## config.mk

```make
export PLATFORM = ihp-sg13g2
export DESIGN_NAME = tt_um_seq_divider
export DESIGN_NICKNAME = d
export VERILOG_FILES = /design/src/rtl/tt_um_seq_divider.sv
export SDC_FILE = /design/constraint.sdc
export NUM_CORES = 1
export LEC_CHECK = 0
export BUFFER_PORTS_ARGS = -buffer_cell sg13g2_buf_2
export CAP_MARGIN = 20
export CORE_ASPECT_RATIO = 1.75
export CORE_MARGIN = 30
export CORE_UTILIZATION = 50
export CTS_BUF_LIST = sg13g2_buf_8
export CTS_CLUSTER_DIAMETER = 150
export CTS_CLUSTER_SIZE = 8
export DETAILED_ROUTE_END_ITERATION = 10
export PLACE_DENSITY = 0.82
export SYNTH_ARGS = -nofsm -noshare
export SYNTH_HDL_FRONTEND = slang
export SYNTH_SLANG_ARGS = --single-unit
```

## constraint.sdc

```tcl
create_clock -name clk -period 1.6 [get_ports clk]
set_input_delay 0.16 -clock clk [delete_from_list [all_inputs] [get_ports clk]]
set_output_delay 0.16 -clock clk [all_outputs]
set_load 0.02 [all_outputs]
```

## src/rtl/tt_um_seq_divider.sv

```systemverilog
// -----------------------------------------------------------------------------
// tt_um_seq_divider
//   Iterative restoring divider wrapped as a Tiny Tapeout user top. Operands
//   are loaded a byte at a time over ui_in; one quotient bit is resolved per
//   clock. The result (quotient or remainder) is muxed onto uo_out.
//
//   Optional feature macro: SEQ_DIV_SIGNED_EN
//     Defined   : uio_in[4] selects two's-complement division at start.
//     Undefined : all division is unsigned, uio_in[4] is ignored.
//
// Ports
//   clk      in   system clock, rising edge
//   rst_n    in   asynchronous active-low reset
//   ena      in   power-good from the harness, ignored
//   ui_in    in   [7:0] operand byte
//   uio_in   in   [0] ld_dvd [1] ld_dvs [2] start [3] sel (0=q, 1=r)
//                 [4] signed_mode (signed build only) [7:5] unused
//   uo_out   out  sel ? remainder : quotient
//   uio_out  out  [7] busy [6] done [5] div_by_zero [4:0] 0
//   uio_oe   out  constant 8'hE0 (upper three uio pins are outputs)
//
// WIDTH is the core width; the pin mapping assumes WIDTH = 8.
// -----------------------------------------------------------------------------
module tt_um_seq_divider #(
   parameter int WIDTH = 8
) (
   input  logic       clk,
   input  logic       rst_n,
   input  logic       ena,
   input  logic [7:0] ui_in,
   input  logic [7:0] uio_in,
   output logic [7:0] uo_out,
   output logic [7:0] uio_out,
   output logic [7:0] uio_oe
);

   localparam int CW = $clog2(WIDTH + 1);

   typedef enum logic [1:0] {
      IDLE = 2'd0,
      RUN  = 2'd1,
      DONE = 2'd2
   } state_t;

   state_t state, state_nxt;

   logic [WIDTH-1:0] dividend_reg, divisor_reg;
   logic [WIDTH-1:0] quotient_reg, remainder_reg;
   logic [WIDTH-1:0] work_rem, work_q;
   logic [CW-1:0]    cnt;
   logic             dbz;

   // control decode
   logic ld_dvd, ld_dvs, start, sel;
   assign ld_dvd = uio_in[0];
   assign ld_dvs = uio_in[1];
   assign start  = uio_in[2];
   assign sel    = uio_in[3];

   logic idle_like, go, dvs_zero, last_step;
   assign idle_like = (state != RUN);
   // a load in the same cycle wins over start; the start is dropped
   assign go        = idle_like && start && !ld_dvd && !ld_dvs;
   assign dvs_zero  = (divisor_reg == '0);
   assign last_step = (state == RUN) && (cnt == CW'(1));

   // operand magnitudes and final sign correction
   logic [WIDTH-1:0] dvd_mag, dvs_mag;
   logic [WIDTH-1:0] step_rem, step_q;
   logic [WIDTH-1:0] q_fix, r_fix;

`ifdef SEQ_DIV_SIGNED_EN
   logic sgn_mode;
   logic sgn_run, neg_q, neg_r;
   assign sgn_mode = uio_in[4];
   // -128 maps to magnitude 128, which still fits WIDTH bits unsigned
   assign dvd_mag  = (sgn_mode && dividend_reg[WIDTH-1]) ? -dividend_reg : dividend_reg;
   assign dvs_mag  = (sgn_run  && divisor_reg[WIDTH-1])  ? -divisor_reg  : divisor_reg;
   assign q_fix    = neg_q ? -step_q   : step_q;
   assign r_fix    = neg_r ? -step_rem : step_rem;

   always_ff @(posedge clk or negedge rst_n) begin
      if (!rst_n) begin
         sgn_run <= 1'b0;
         neg_q   <= 1'b0;
         neg_r   <= 1'b0;
      end else if (go) begin
         sgn_run <= sgn_mode;
         neg_q   <= sgn_mode && (dividend_reg[WIDTH-1] ^ divisor_reg[WIDTH-1]);
         neg_r   <= sgn_mode && dividend_reg[WIDTH-1];
      end
   end

   logic unused_sig;
   assign unused_sig = &{1'b0, ena, uio_in[7:5]};
`else
   assign dvd_mag = dividend_reg;
   assign dvs_mag = divisor_reg;
   assign q_fix   = step_q;
   assign r_fix   = step_rem;

   logic unused_sig;
   assign unused_sig = &{1'b0, ena, uio_in[7:4]};
`endif

   // one restoring step: shift {rem,q} left, try subtracting the divisor.
   // The shifted remainder needs WIDTH+1 bits; one extra bit holds the borrow.
   logic [WIDTH:0]   rem_sh;
   logic [WIDTH+1:0] trial;
   logic             ge;
   assign rem_sh   = {work_rem, work_q[WIDTH-1]};
   assign trial    = {1'b0, rem_sh} - {2'b00, dvs_mag};
   assign ge       = ~trial[WIDTH+1];
   // when the trial fails rem_sh < divisor, so its low WIDTH bits are exact
   assign step_rem = ge ? trial[WIDTH-1:0] : rem_sh[WIDTH-1:0];
   assign step_q   = {work_q[WIDTH-2:0], ge};

   // state register
   always_ff @(posedge clk or negedge rst_n) begin
      if (!rst_n) state <= IDLE;
      else        state <= state_nxt;
   end

   // next-state logic
   always_comb begin
      state_nxt = state;
      case (state)
         IDLE, DONE: begin
            if (go) state_nxt = dvs_zero ? DONE : RUN;
         end
         RUN: begin
            if (last_step) state_nxt = DONE;
         end
         default: state_nxt = IDLE;
      endcase
   end

   // datapath
   always_ff @(posedge clk or negedge rst_n) begin
      if (!rst_n) begin
         dividend_reg  <= '0;
         divisor_reg   <= '0;
         quotient_reg  <= '0;
         remainder_reg <= '0;
         work_rem      <= '0;
         work_q        <= '0;
         cnt           <= '0;
         dbz           <= 1'b0;
      end else begin
         if (idle_like) begin
            if (ld_dvd) dividend_reg <= WIDTH'(ui_in);
            if (ld_dvs) divisor_reg  <= WIDTH'(ui_in);
         end

         if (go) begin
            dbz <= dvs_zero;
            if (dvs_zero) begin
               // zero divisor resolves in one cycle, always unsigned
               quotient_reg  <= '1;
               remainder_reg <= dividend_reg;
            end else begin
               work_rem <= '0;
               work_q   <= dvd_mag;
               cnt      <= CW'(WIDTH);
            end
         end

         if (state == RUN) begin
            work_rem <= step_rem;
            work_q   <= step_q;
            cnt      <= cnt - CW'(1);
            // results only move on DONE entry, so they hold through RUN
            if (last_step) begin
               quotient_reg  <= q_fix;
               remainder_reg <= r_fix;
            end
         end
      end
   end

   // outputs
   logic busy, done;
   assign busy = (state == RUN);
   assign done = (state == DONE);

   assign uo_out  = 8'(sel ? remainder_reg : quotient_reg);
   assign uio_out = {busy, done, dbz, 5'b00000};
   assign uio_oe  = 8'hE0;

endmodule
```

Word-level counts from Yosys, hierarchy flattened
Index checks and enable logic that the tools add are counted.
{"block": "op_classes", "n_addsub": 2, "n_mul": 0, "n_div": 0, "magnitude_cmp": 0, "n_eq_ne": 7, "n_shift": 0, "muxes": 23, "bitwise": 1, "n_reduce_logical": 14}
{"operator": "two-way mux 8 bit", "count": 16}
{"operator": "two-way mux 4 bit", "count": 3}
{"operator": "subtractor 9 x 8 -> 10 bit", "count": 1}
{"operator": "logical NOT 8 bit", "count": 1}
{"operator": "AND reduction 2 bit", "count": 4}
{"operator": "two-way mux 2 bit", "count": 3}
{"operator": "== test 4 x 1 -> 1 bit (second input constant)", "count": 1}
{"operator": "logical AND 1 bit", "count": 4}
{"operator": "inequality test 2 x 1 -> 1 bit (second input constant)", "count": 2}
{"operator": "inequality test 2 bit (second input constant)", "count": 2}
{"operator": "case mux 2 bit (2 select lines)", "count": 1}
{"operator": "subtractor 4 x 1 -> 4 bit (second input constant)", "count": 1}
{"operator": "== test 2 x 1 -> 1 bit (second input constant)", "count": 1}
{"operator": "== test 2 bit (second input constant)", "count": 1}
{"operator": "logical NOT 1 bit", "count": 2}
{"operator": "logical NOT 2 bit", "count": 1}
{"operator": "nonzero test 2 bit", "count": 1}
{"operator": "OR reduction 2 bit", "count": 1}
{"operator": "NOT 1 bit", "count": 1}
{"block": "word_totals", "ff_bits": 55, "latchBits": 0, "ramBits": 0, "rom_bits": 0, "inputBits": 19, "output_inout_bits": 24, "word_cells": 56, "mem_count": 0}

Longest topological paths before layout
Gate-level depths: netlist of the first run.
{"block": "depth", "word_depth": 7, "mapped_depth": 9, "ltp_nobuf": 8}

Worst setup path after synthesis of the first run
OpenSTA, ideal clock, no wires.
{"block": "synth_path", "path_kind": "reg2reg", "from": "register divisor_reg[4]", "to": "register work_rem[5]", "setup_ns": 0.133, "arrival_time_ns": 1.166, "required_time_ns": 1.467, "slack_ns": 0.301, "stages_incl_launch_ff": 9, "path_buffers": 0, "period_less_slack_ns": 1.299, "path_cell_list": "dfrbpq_1 -> nand2b_2 -> a21oi_1 -> nor3_1 -> a22oi_1 -> o21ai_1 -> and2_1 -> or4_1 -> nand4_1"}
{"block": "synth_between", "elab_chain_len": 3, "elab_cells_between_ends": 6, "cone_classes": "1 x add/sub; 1 x eq/ne; 2 x mux; 2 x reduce/logical"}
{"item": "start, declared", "line_no": "47", "rtl": "logic [WIDTH-1:0] dividend_reg, divisor_reg;"}
{"item": "start signal, assigned", "line_no": "152", "rtl": "if (ld_dvs) divisor_reg <= WIDTH'(ui_in);"}
{"item": "subtractor 9 x 8 -> 10 bit / logical NOT 8 bit (equally long branches)", "line_no": "112, 64"}
{"item": "two-way mux 8 bit / inequality test 2 x 1 -> 1 bit (equally long branches)"}
{"item": "two-way mux 8 bit / AND reduction 2 bit (equally long branches)"}
{"item": "end signal, assigned", "line_no": "169", "rtl": "work_rem <= step_rem;"}
{"item": "end, declared", "line_no": "49", "rtl": "logic [WIDTH-1:0] work_rem, work_q;"}
Parallel ways exist; a longest one is shown, timed or not.
A chain may end at the register's enable or synchronous reset.

Final worst setup path of the first run
{"block": "layout_path", "from": "register divisor_reg[0]", "to": "register remainder_reg[1]"}
{"block": "layout_between", "elab_chain_len": 5, "elab_cells_between_ends": 7, "cone_classes": "1 x add/sub; 5 x mux; 1 x reduce/logical"}
{"item": "branches (longest 4 deep; another with subtractor 9 x 8 -> 10 bit)"}
{"item": "two-way mux 8 bit (*)", "line_no": "168", "rtl": "if (state == RUN) begin"}
{"item": "end signal, assigned", "line_no": "160", "rtl": "remainder_reg <= dividend_reg;"}
{"item": "end signal, assigned", "line_no": "175", "rtl": "remainder_reg <= r_fix;"}
{"item": "end, declared", "line_no": "48", "rtl": "logic [WIDTH-1:0] quotient_reg, remainder_reg;"}
Every way passes the cells marked *.

==> results.ini, run 1 <==
[setup_path]
r2r_setup_slack_ns=0.08
crit_required_ns=1.66
start_kind=flip-flop
end_kind=flip-flop
worstPathMaxFanout=5
cp.arrival_ns=1.58
crit_type=reg -> reg

[yosys]
synth_top_area_share_pct=46.3
synth_area_mm2=0.00582
synthFlopType=dfrbpq_1
synth-seq-cells=55
syn_avg_cell_area_um2=16.3
synth_area_leader_cell=dfrbpq_1
yosysWarnings=1
seq_area_frac_synth_pct=46.3
synth.distinct_cells=39
synthCells=357
ys_top_cells_by_area=dfrbpq_1 (46%), mux2_1 (11%), nand2_1 (4.5%)

[pwr]
p_per_area_mw_per_mm2=868
p_leak_nw=338
ir_drop_v=0.0117
totalPowerFinal_w=0.00565

[clock_network]
cts_tree=done
cts_made_buffers=9
clock_path_buffers=2
postCtsHoldBufs=0
clock_latency_ns=0.18
root_buffer=buf_8
clkTransAtPathRegs_ns=0.03
htreeDepth=3
cts_sinks=55

[place]
placed_cell_area_mm2=0.00619
io_buffers=24
post-place-ws_ns=0.0467
post-dp-hpwl_um=9540
gp_congestion=0.508
placed_cells=403

[sta]
setup_viol=0
skew_ns=0.00403
min_period_ns=1.52
drv_fanout=0
maxSlewHeadroom_pct=86.8
worstMarginPinSlew_ns=0.332
slew_violations=0
min_period_over_period_pct=95.0
hold_viol=0
max_freq_mhz=658
setup_slack_ns=0.0799

[routing]
antenna_left=0
drcViolationCount=0
dr.pass1.iters=4
wire_per_inst_um=27.7
post_drt_via_cell_ratio=6.66
num_vias=2809
first_iter_violations=191
wirelength_um=11700
dr_wl_metal3_um=4050
metal2_length_um=6210
wl_metal4_um=1390

[layout]
finalNonFillerCells=422
area_delta_synth_final_pct=11.8
nets=442
n_fill_cell=624
post-route-util_pct=57.3
drive_above_1_share_pct=14.0
finalInstanceArea_mm2=0.00650
antenna_cells=0

[global_routing]
grt_first_pass_wirelength_um=17800
grt_pass1_vias=2643
grt_max_degree=9
overflow=0
grt_antenna_before_repair=0
track_usage_pct=5.63

[floorplanning]
taps=0
die_area_mm2=0.0287
fp.dieW_um=142
num_io_pins=43
core_area_mm2=0.0113
core.rowCount=37
die_h_um=203
initial_core_util_pct=51.3

[hold_path]
hp-class=in -> reg

[status]
outcome=finished clean

[run]
maxCapViolCount=0

==> cells in the mapped netlist (all sizes together) (5+ instances only) <==
library cell  instances
buf                  33
mux2                 36
nand3                 9
nor4                  5
and2                 10
nor2                 30
nor3                  8
nand2b                6
a22oi                16
dfrbpq               55
nor2b                 8
a21oi                18
nand2                36
a221oi                9
xor2                  6
inv                  20
nand4                 5
a21o                  5
o21ai                24
xnor2                 5
==> cells by family (layout without fill, tap and decap cells) <==
family                    Yosys count  in the layout  synth area share [%]
DFF                                55             55                  46.3
AOI/OAI and AO/OA                  72             72                  12.9
other                               2             13                 0.249
buffers and inverters              53            107                  7.05
muxes                              36             36                  11.3
xor gates and xnor gates           11             11                  2.74
and+or+nand+nor                   128            128                  19.5
==> per-layer routing <==
| layer | global-route usage, % | part of all wire (%) | up-vias |
|---|---|---|---|
| Metal1 | - | - | 1395 |
| Metal2 | 16.0 | 53 | 1254 |
| Metal3 | 6.85 | 35 | 158 |
| Metal4 | 0.638 | 12 | 2 |
| Metal5 | 0 | 0.25 | - |
==> placed cells by master, fill, tap and decap left out, types with 2 or more instances in the layout <==
master | Yosys | routed
and3_1 | 2 | 2
a221oi_1 | 9 | 9
inv_2 | 2 | 2
nor2b_1 | 5 | 5
dfrbpq_1 | 55 | 53
nand2b_2 | 2 | 3
buf_1 | 26 | 44
nand3b_1 | 2 | 2
nand2_1 | 36 | 36
o21ai_1 | 24 | 24
nor2_1 | 29 | 29
tiehi | 1 | 3
xnor2_1 | 5 | 5
and2_1 | 9 | 8
buf_4 | 3 | 2
mux2_1 | 35 | 35
a22oi_1 | 16 | 16
nand4_1 | 5 | 5
nor2b_2 | 3 | 3
buf_2 | 2 | 28
nand3_1 | 9 | 9
nor3_2 | 2 | 2
and2_2 | 1 | 2
buf_8 | 2 | 12
tielo | 1 | 10
a21o_1 | 5 | 5
xor2_1 | 6 | 6
nor3_1 | 6 | 6
a21oi_1 | 18 | 18
dfrbpq_2 | 0 | 2
nand2b_1 | 4 | 3
or2_1 | 2 | 2
nor4_1 | 5 | 5
inv_1 | 18 | 19
and4_1 | 2 | 2
==> cell type report <==
class                           instances  area, µm²  share of cell area (%)
Multi-Input combinational cell        247       2710                    41.6
Sequential cell                        55       2700                    41.5
Timing Repair Buffer                   77        673                    10.3
Clock buffer                            9        212                    3.26
Inverter                               20        112                    1.73
Tie cell                               13       94.3                    1.45
Clock inverter                          1       5.44                  0.0837
==> critical path: stages, from the launching register on <==
cell and delay, ns:
dfrbpq_2 0.19, nor2b_2 0.15, nand3_1 0.14, nand4_1 0.07
buf_2 0.09, a22oi_1 0.11, buf_1 0.10, or2_2 0.18
nor3_2 0.19, nor2b_1 0.15, nor3_1 0.05
==> through the flow <==
step,hold slack (ns),TNS (ns)
final,0.179,0
after global routing,0.161,-0.123
after CTS,0.166,0
after detailed placement,0.304,0
after global placement,0.292,0
after floorplan,0.257,0
==> path summary, 6_finish.rpt <==
| path | end | cells past startpoint | start |
|---|---|---|---|
| min | divisor_reg[3] | 2 | ui_in[3] |
| min in group asynchronous | cnt[2] | 1 | rst_n |
| max in group asynchronous | work_q[2] | 3 | rst_n |
| max | remainder_reg[1] | 10 | divisor_reg[0] |
| max reg2reg | remainder_reg[1] | 10 | divisor_reg[0] |
| min reg2reg | dbz | 1 | dbz |
==> timing repair <==
item,CTS,global route
setup buffers,0,9
setup endpoints to repair,0,11
gates resized for setup,0,4
==> power breakdown <==
| part | internal, W | switching (W) | total, W |
|---|---|---|---|
| clock | 0.000415 | 0.000312 | 0.000727 |
| combinational | 0.000915 | 0.00114 | 0.00205 |
| sequential | 0.00260 | 0.000267 | 0.00287 |
(Power assumes the default switching activity.)
==> run 2: changes to the inputs <==
Settings changed: RECOVER_POWER from default to 100.
==> run 2 against run 1 <==
Register-to-register slack barely moved; flip-flop and latch count did not move; routed wire length fell by 0.37%; critical path depth did not move; fmax fell by 0.39%; global-route usage did not move; sequential share of layout area rose by 0.27 points; clock power barely moved; first-iteration DRC count rose by 0.52%.
==> results.ini, run 2 (synthesis results as in run 1) <==
[sta]
min_period_ns=1.53  ; +0.00600 ns
skew_ns=0.00456  ; +0.000538 ns
setup_viol=0  ; unchanged
maxSlewHeadroom_pct=86.7  ; about the same
hold_viol=0  ; unchanged
max_freq_mhz=655  ; -0.39%
drv_fanout=0  ; unchanged
min_period_over_period_pct=95.4  ; +0.38 points
slew_violations=0  ; unchanged
worstMarginPinSlew_ns=0.334  ; +0.00188 ns
hold_ws_ns=0.179  ; -0.000801 ns

[setup_path]
cp.arrival_ns=1.59  ; about the same
crit_buf_inv=2  ; unchanged
worstPathMaxFanout=5  ; unchanged
cpMaxStageDelayCell=dfrbpq_2
path_cells=nor2b_2 > nand3_1 > nand4_1 > buf_2 > a22oi_1 > buf_1 > or2_2 > nor3_2 > nor2b_1 > nor3_1
critPathMaxStageDelay_ns=0.20  ; about the same
end_kind=flip-flop
reg2reg_to=remainder_reg[1]
worstReg2RegStart=divisor_reg[0]
crit_required_ns=1.66  ; about the same
start_kind=flip-flop
r2r_setup_slack_ns=0.07  ; about the same
rr_worst_depth=10  ; unchanged
cp_top_family=simple AND/OR/NAND/NOR gates
crit_type=reg -> reg

[place]
gp_congestion=0.508  ; unchanged
placed_cells=403  ; unchanged
post-dp-hpwl_um=9540  ; unchanged
placed_cell_area_mm2=0.00619  ; unchanged
io_buffers=24  ; unchanged

[floorplanning]
die_h_um=203  ; unchanged
core.rowCount=37  ; unchanged
die_area_mm2=0.0287  ; unchanged
core_area_mm2=0.0113  ; unchanged
taps=0  ; unchanged
fp.dieW_um=142  ; unchanged
num_io_pins=43  ; unchanged
initial_core_util_pct=51.3  ; unchanged

[routing]
first_iter_violations=192  ; +0.52%
post_drt_via_cell_ratio=6.71  ; +0.78%
num_vias=2831  ; +0.78%
drcViolationCount=0  ; unchanged
wirelength_um=11600  ; -0.37%
dr.pass1.iters=4  ; unchanged
wire_per_inst_um=27.6  ; -0.37%
antenna_left=0  ; unchanged

[layout]
finalInstanceArea_mm2=0.00646  ; -0.64%
n_fill_cell=631  ; +1.1%
seq_area_mm2=0.00270  ; unchanged
nets=442  ; unchanged
finalNonFillerCells=422  ; unchanged
most-common-layout-cells=buf_1 (59), dfrbpq_1 (53), nand2_1 (36)
area_delta_synth_final_pct=11.0
final_common_cell=buf_1
drive_above_1_share_pct=10.4  ; -3.6 points
multi_input_area_mm2=0.00271  ; unchanged
antenna_cells=0  ; unchanged

[global_routing]
track_usage_pct=5.63  ; unchanged
grt_first_pass_wirelength_um=17800  ; unchanged
overflow=0  ; unchanged
grt_max_degree=9  ; unchanged
grt_pass1_vias=2643  ; unchanged
grt_antenna_before_repair=0  ; unchanged

[clock_network]
clock_latency_ns=0.18  ; about the same
htreeDepth=3  ; unchanged
root_buffer=buf_8
cts_tree=done
cts_sinks=55  ; unchanged
cts_made_buffers=9  ; unchanged
clock_path_buffers=2  ; unchanged
clkTransAtPathRegs_ns=0.03  ; about the same

[hold_path]
hp-class=in -> reg
min_delay_path_depth=2  ; unchanged
hold_start=ui_in[3]
hold-path-endpoint=divisor_reg[3]

[pwr]
p_leak_nw=338  ; +0.20%
ir_drop_v=0.0118  ; +0.74%
p_per_area_mw_per_mm2=870  ; +0.23%

[run]
maxCapViolCount=0  ; unchanged

[status]
outcome=finished clean

-- run 2: final cells by class --
| type | count | area share, % |
|---|---|---|
| clock buffer | 9 | 3.28 |
| clock inverter | 1 | 0.0842 |
| multi-input combinational | 247 | 41.9 |
| tie | 13 | 1.46 |
| inverter | 20 | 1.74 |
| sequential | 55 | 41.7 |
| timing repair buffer | 77 | 9.77 |
-- run 2: worst max-delay path by stage --
stage / startpoint / endpoint / cells after the start
6_report: divisor_reg[0] / remainder_reg[1] / 10
5_1_grt: divisor_reg[0] / remainder_reg[1] / 10
4_1_cts: divisor_reg[0] / work_rem[5] / 8
3_5_place_dp: divisor_reg[0] / work_rem[5] / 8
3_3_place_gp: divisor_reg[0] / work_rem[5] / 8
2_1_floorplan: divisor_reg[4] / work_rem[5] / 8
-- run 2: per-layer routing --
layer | up-vias | wire length, µm | track usage, %
Metal1 | 1394 | - | -
Metal2 | 1270 | 6100 | 16.0
Metal3 | 165 | 4050 | 6.85
Metal4 | 2 | 1460 | 0.638
Metal5 | - | 29 | 0
-- run 2: stage by stage --
stage          utilization [%]  power [W]  worst slack [ns]  TNS (ns)
2_1_floorplan                -    0.00429             0.301         0
3_3_place_gp              54.5    0.00476            0.0798         0
3_5_place_dp              54.5    0.00485            0.0467         0
4_1_cts                   56.4    0.00559            0.0405         0
5_1_grt                   57.0    0.00595           -0.0306    -0.123
6_report                  57.0    0.00563            0.0739         0
-- run 2: what timing repair did --
action | in CTS | in global routing
setup buffers | 0 | 9
setup endpoints to repair | 0 | 11
gates resized for setup | 0 | 4
hold buffers | 0 | 0
-- run 2: power breakdown --
part | internal [W] | switching, W | total (W)
clock | 0.000416 | 0.000313 | 0.000729
combinational | 0.000893 | 0.00114 | 0.00203
sequential | 0.00260 | 0.000267 | 0.00287
total | 0.00391 | 0.00172 | 0.00563
==> run 3: changes to the inputs <==
Settings changed: CELL_PAD_IN_SITES_DETAIL_PLACEMENT from default to 1, CELL_PAD_IN_SITES_GLOBAL_PLACEMENT from default to 1, CORE_ASPECT_RATIO 1.75 to 0.5, CORE_UTILIZATION 50 to 48, CTS_CLUSTER_SIZE 8 to 5, PLACE_DENSITY 0.82 to 0.94.
==> run 3 against run 2 <==
Clock power increased by 2%; clock skew is 0.0016 ns higher; worst setup slack got worse by 0.057 ns; register-to-register slack worse by 0.06 ns; critical path type unchanged; hold slack gained 0.0075 ns; sequential power is 2% higher.
==> results.ini, run 3 (synthesis results as in run 1) <==
[clock_network]
postCtsHoldBufs=0  ; unchanged
clkTransAtPathRegs_ns=0.04  ; about the same
clock_path_buffers=2  ; unchanged
htreeDepth=3  ; unchanged
clock_latency_ns=0.18  ; about the same
cts_sinks=55  ; unchanged
root_buffer=buf_8
cts_tree=done
cts_made_buffers=9  ; unchanged

[setup_path]
end_kind=flip-flop
path_cells=inv_2 > o21ai_1 > nand4_1 > a22oi_1 > o21ai_1 > nor4_1 > a221oi_1 > o21ai_1
start_kind=flip-flop
cp_common_cell=o21ai_1
critPathMaxStageDelay_ns=0.25  ; +0.05 ns
crit_buf_inv=1  ; -1
crit_required_ns=1.63  ; -0.03 ns
crit_type=reg -> reg
cp.arrival_ns=1.62  ; +0.03 ns
cpMaxStageDelayCell=nor4_1
worstPathMaxFanout=6  ; +1
cp_top_family=compound AO/OA/AOI/OAI gates

[routing]
wl_metal4_um=685  ; -53%
drcViolationCount=0  ; unchanged
wire_per_inst_um=33.6  ; +22%
wirelength_um=13700  ; +18%
antenna_left=0  ; unchanged
num_vias=2852  ; +0.74%
first_iter_violations=205  ; +6.8%
dr_wl_metal3_um=6080  ; +50%
dr.pass1.iters=4  ; unchanged
post_drt_via_cell_ratio=7.01  ; +4.5%
metal2_length_um=6920  ; +14%

[floorplanning]
die_h_um=138  ; -32%
fp.dieW_um=216  ; +52%
core_area_mm2=0.0117  ; +3.3%
initial_core_util_pct=49.7  ; -1.6 points
die_area_mm2=0.0297  ; +3.6%
num_io_pins=43  ; unchanged
core.rowCount=20  ; -46%
taps=0  ; unchanged

[pwr]
swShare_pct=33.0  ; +2.4 points
totalPowerFinal_w=0.00576  ; +2.4%
p_int_w=0.00386  ; -1.2%
pwr-share-comb_pct=36.2  ; about the same
ir_drop_v=0.0100  ; -15%
pwr-share-clk_pct=12.8  ; -0.2 points
seqPwrFrac_pct=51.0  ; about the same
p_leak_nw=325  ; -4.0%
p_per_area_mw_per_mm2=911  ; +4.7%
power_switching_w=0.00190  ; +11%

[place]
gp_congestion=0.511  ; +0.55%
post-place-ws_ns=0.0489  ; +0.00218 ns
post-dp-hpwl_um=10600  ; +11%
io_buffers=24  ; unchanged

[layout]
drive_above_1_share_pct=9.58  ; -0.84 points
final_common_cell=dfrbpq_1
multi_input_area_mm2=0.00273  ; +0.80%
area_delta_synth_final_pct=8.60
n_fill_cell=797  ; +26%
seq_area_mm2=0.00269  ; -0.13%
nets=427  ; -3.4%
antenna_cells=0  ; unchanged
most-common-layout-cells=dfrbpq_1 (55), buf_1 (50), mux2_1 (35), nand2_1 (35), nor2_1 (29)

[global_routing]
grt_use_metal4_pct=0.0290  ; -0.61 points
busiest_layer=Metal2
grt_max_degree=9  ; unchanged
overflow=0  ; unchanged
grt_first_pass_wirelength_um=20800  ; +17%
grt.metal3_usage_pct=9.85  ; +3.0 points
grt_pass1_vias=2834  ; +7.2%
grt_antenna_before_repair=0  ; unchanged
metal2_usage_pct=15.0  ; -1.1 points
track_usage_pct=6.09  ; +0.47 points

[sta]
min_period_ns=1.58  ; +0.0570 ns
max_freq_mhz=632  ; -3.6%
hold_ws_ns=0.186  ; +0.00746 ns
setup_slack_ns=0.0169  ; -0.0570 ns
maxSlewHeadroom_pct=85.5  ; -1.2 points
slew_violations=0  ; unchanged
setup_viol=0  ; unchanged
min_period_over_period_pct=98.9  ; +3.6 points
hold_viol=0  ; unchanged
worstMarginPinSlew_ns=0.363  ; +0.0295 ns
rsz0062_at_grt=yes
skew_ns=0.00620  ; +0.00164 ns
drv_fanout=0  ; unchanged

[status]
outcome=finished clean

[run]
maxCapViolCount=0  ; unchanged

[hold_path]
hp-class=in -> reg

run 3: cell type report:
| type | instances | area share (%) |
|---|---|---|
| Tie cell | 13 | 1.49 |
| Inverter | 20 | 1.78 |
| Multi-Input combinational cell | 247 | 43.2 |
| Clock buffer | 9 | 3.36 |
| Timing Repair Buffer | 62 | 7.46 |
| Clock inverter | 1 | 0.0861 |
| Sequential cell | 55 | 42.6 |
run 3: worst paths after layout:
kind	from	to	slack, ns	cells past startpoint
min in group asynchronous	rst_n	work_rem[1]	0.39	1
hold / removal	ui_in[5]	divisor_reg[5]	0.19	2
max in group asynchronous	rst_n	quotient_reg[4]	0.67	3
hold reg to reg	dbz	dbz	0.32	1
setup / recovery	work_rem[1]	work_rem[4]	0.02	8
setup reg to reg	work_rem[1]	work_rem[4]	0.02	8
run 3: power by group through the flow:
stage	clock [W]	combinational, W	sequential (W)
after floorplan	0	0.00150	0.00279
after global placement	0	0.00183	0.00291
after detailed placement	0	0.00197	0.00294
after CTS	0.000750	0.00203	0.00293
after global routing	0.000797	0.00225	0.00298
final	0.000740	0.00208	0.00293
run 3: timing repair:
item,CTS,global route
setup buffers,0,5
resized for setup,0,5
setup endpoints to repair,0,15
run 3: worst register-to-register path: stages (launching register included):
cell	delay, ns
dfrbpq_1	0.24
inv_2	0.10
o21ai_1	0.12
nand4_1	0.17
a22oi_1	0.19
o21ai_1	0.19
nor4_1	0.25
a221oi_1	0.09
o21ai_1	0.08
run 3: stage by stage:
step           area [µm²]  instances  util [%]  TNS [ns]
3_3_place_gp         6080        392      51.9         0
2_1_floorplan        5900        368         -         0
5_1_grt              6320        407      53.9    -0.144
6_report             6320        407      53.9         0
3_5_place_dp         6080        392      51.9         0
4_1_cts              6300        402      53.7         0
run 3: metal layers:
metal | share of wire (%) | vias up
Metal4 | 5.0 | 0
Metal5 | 0 | -
Metal1 | - | 1364
Metal3 | 44 | 117
Metal2 | 51 | 1371
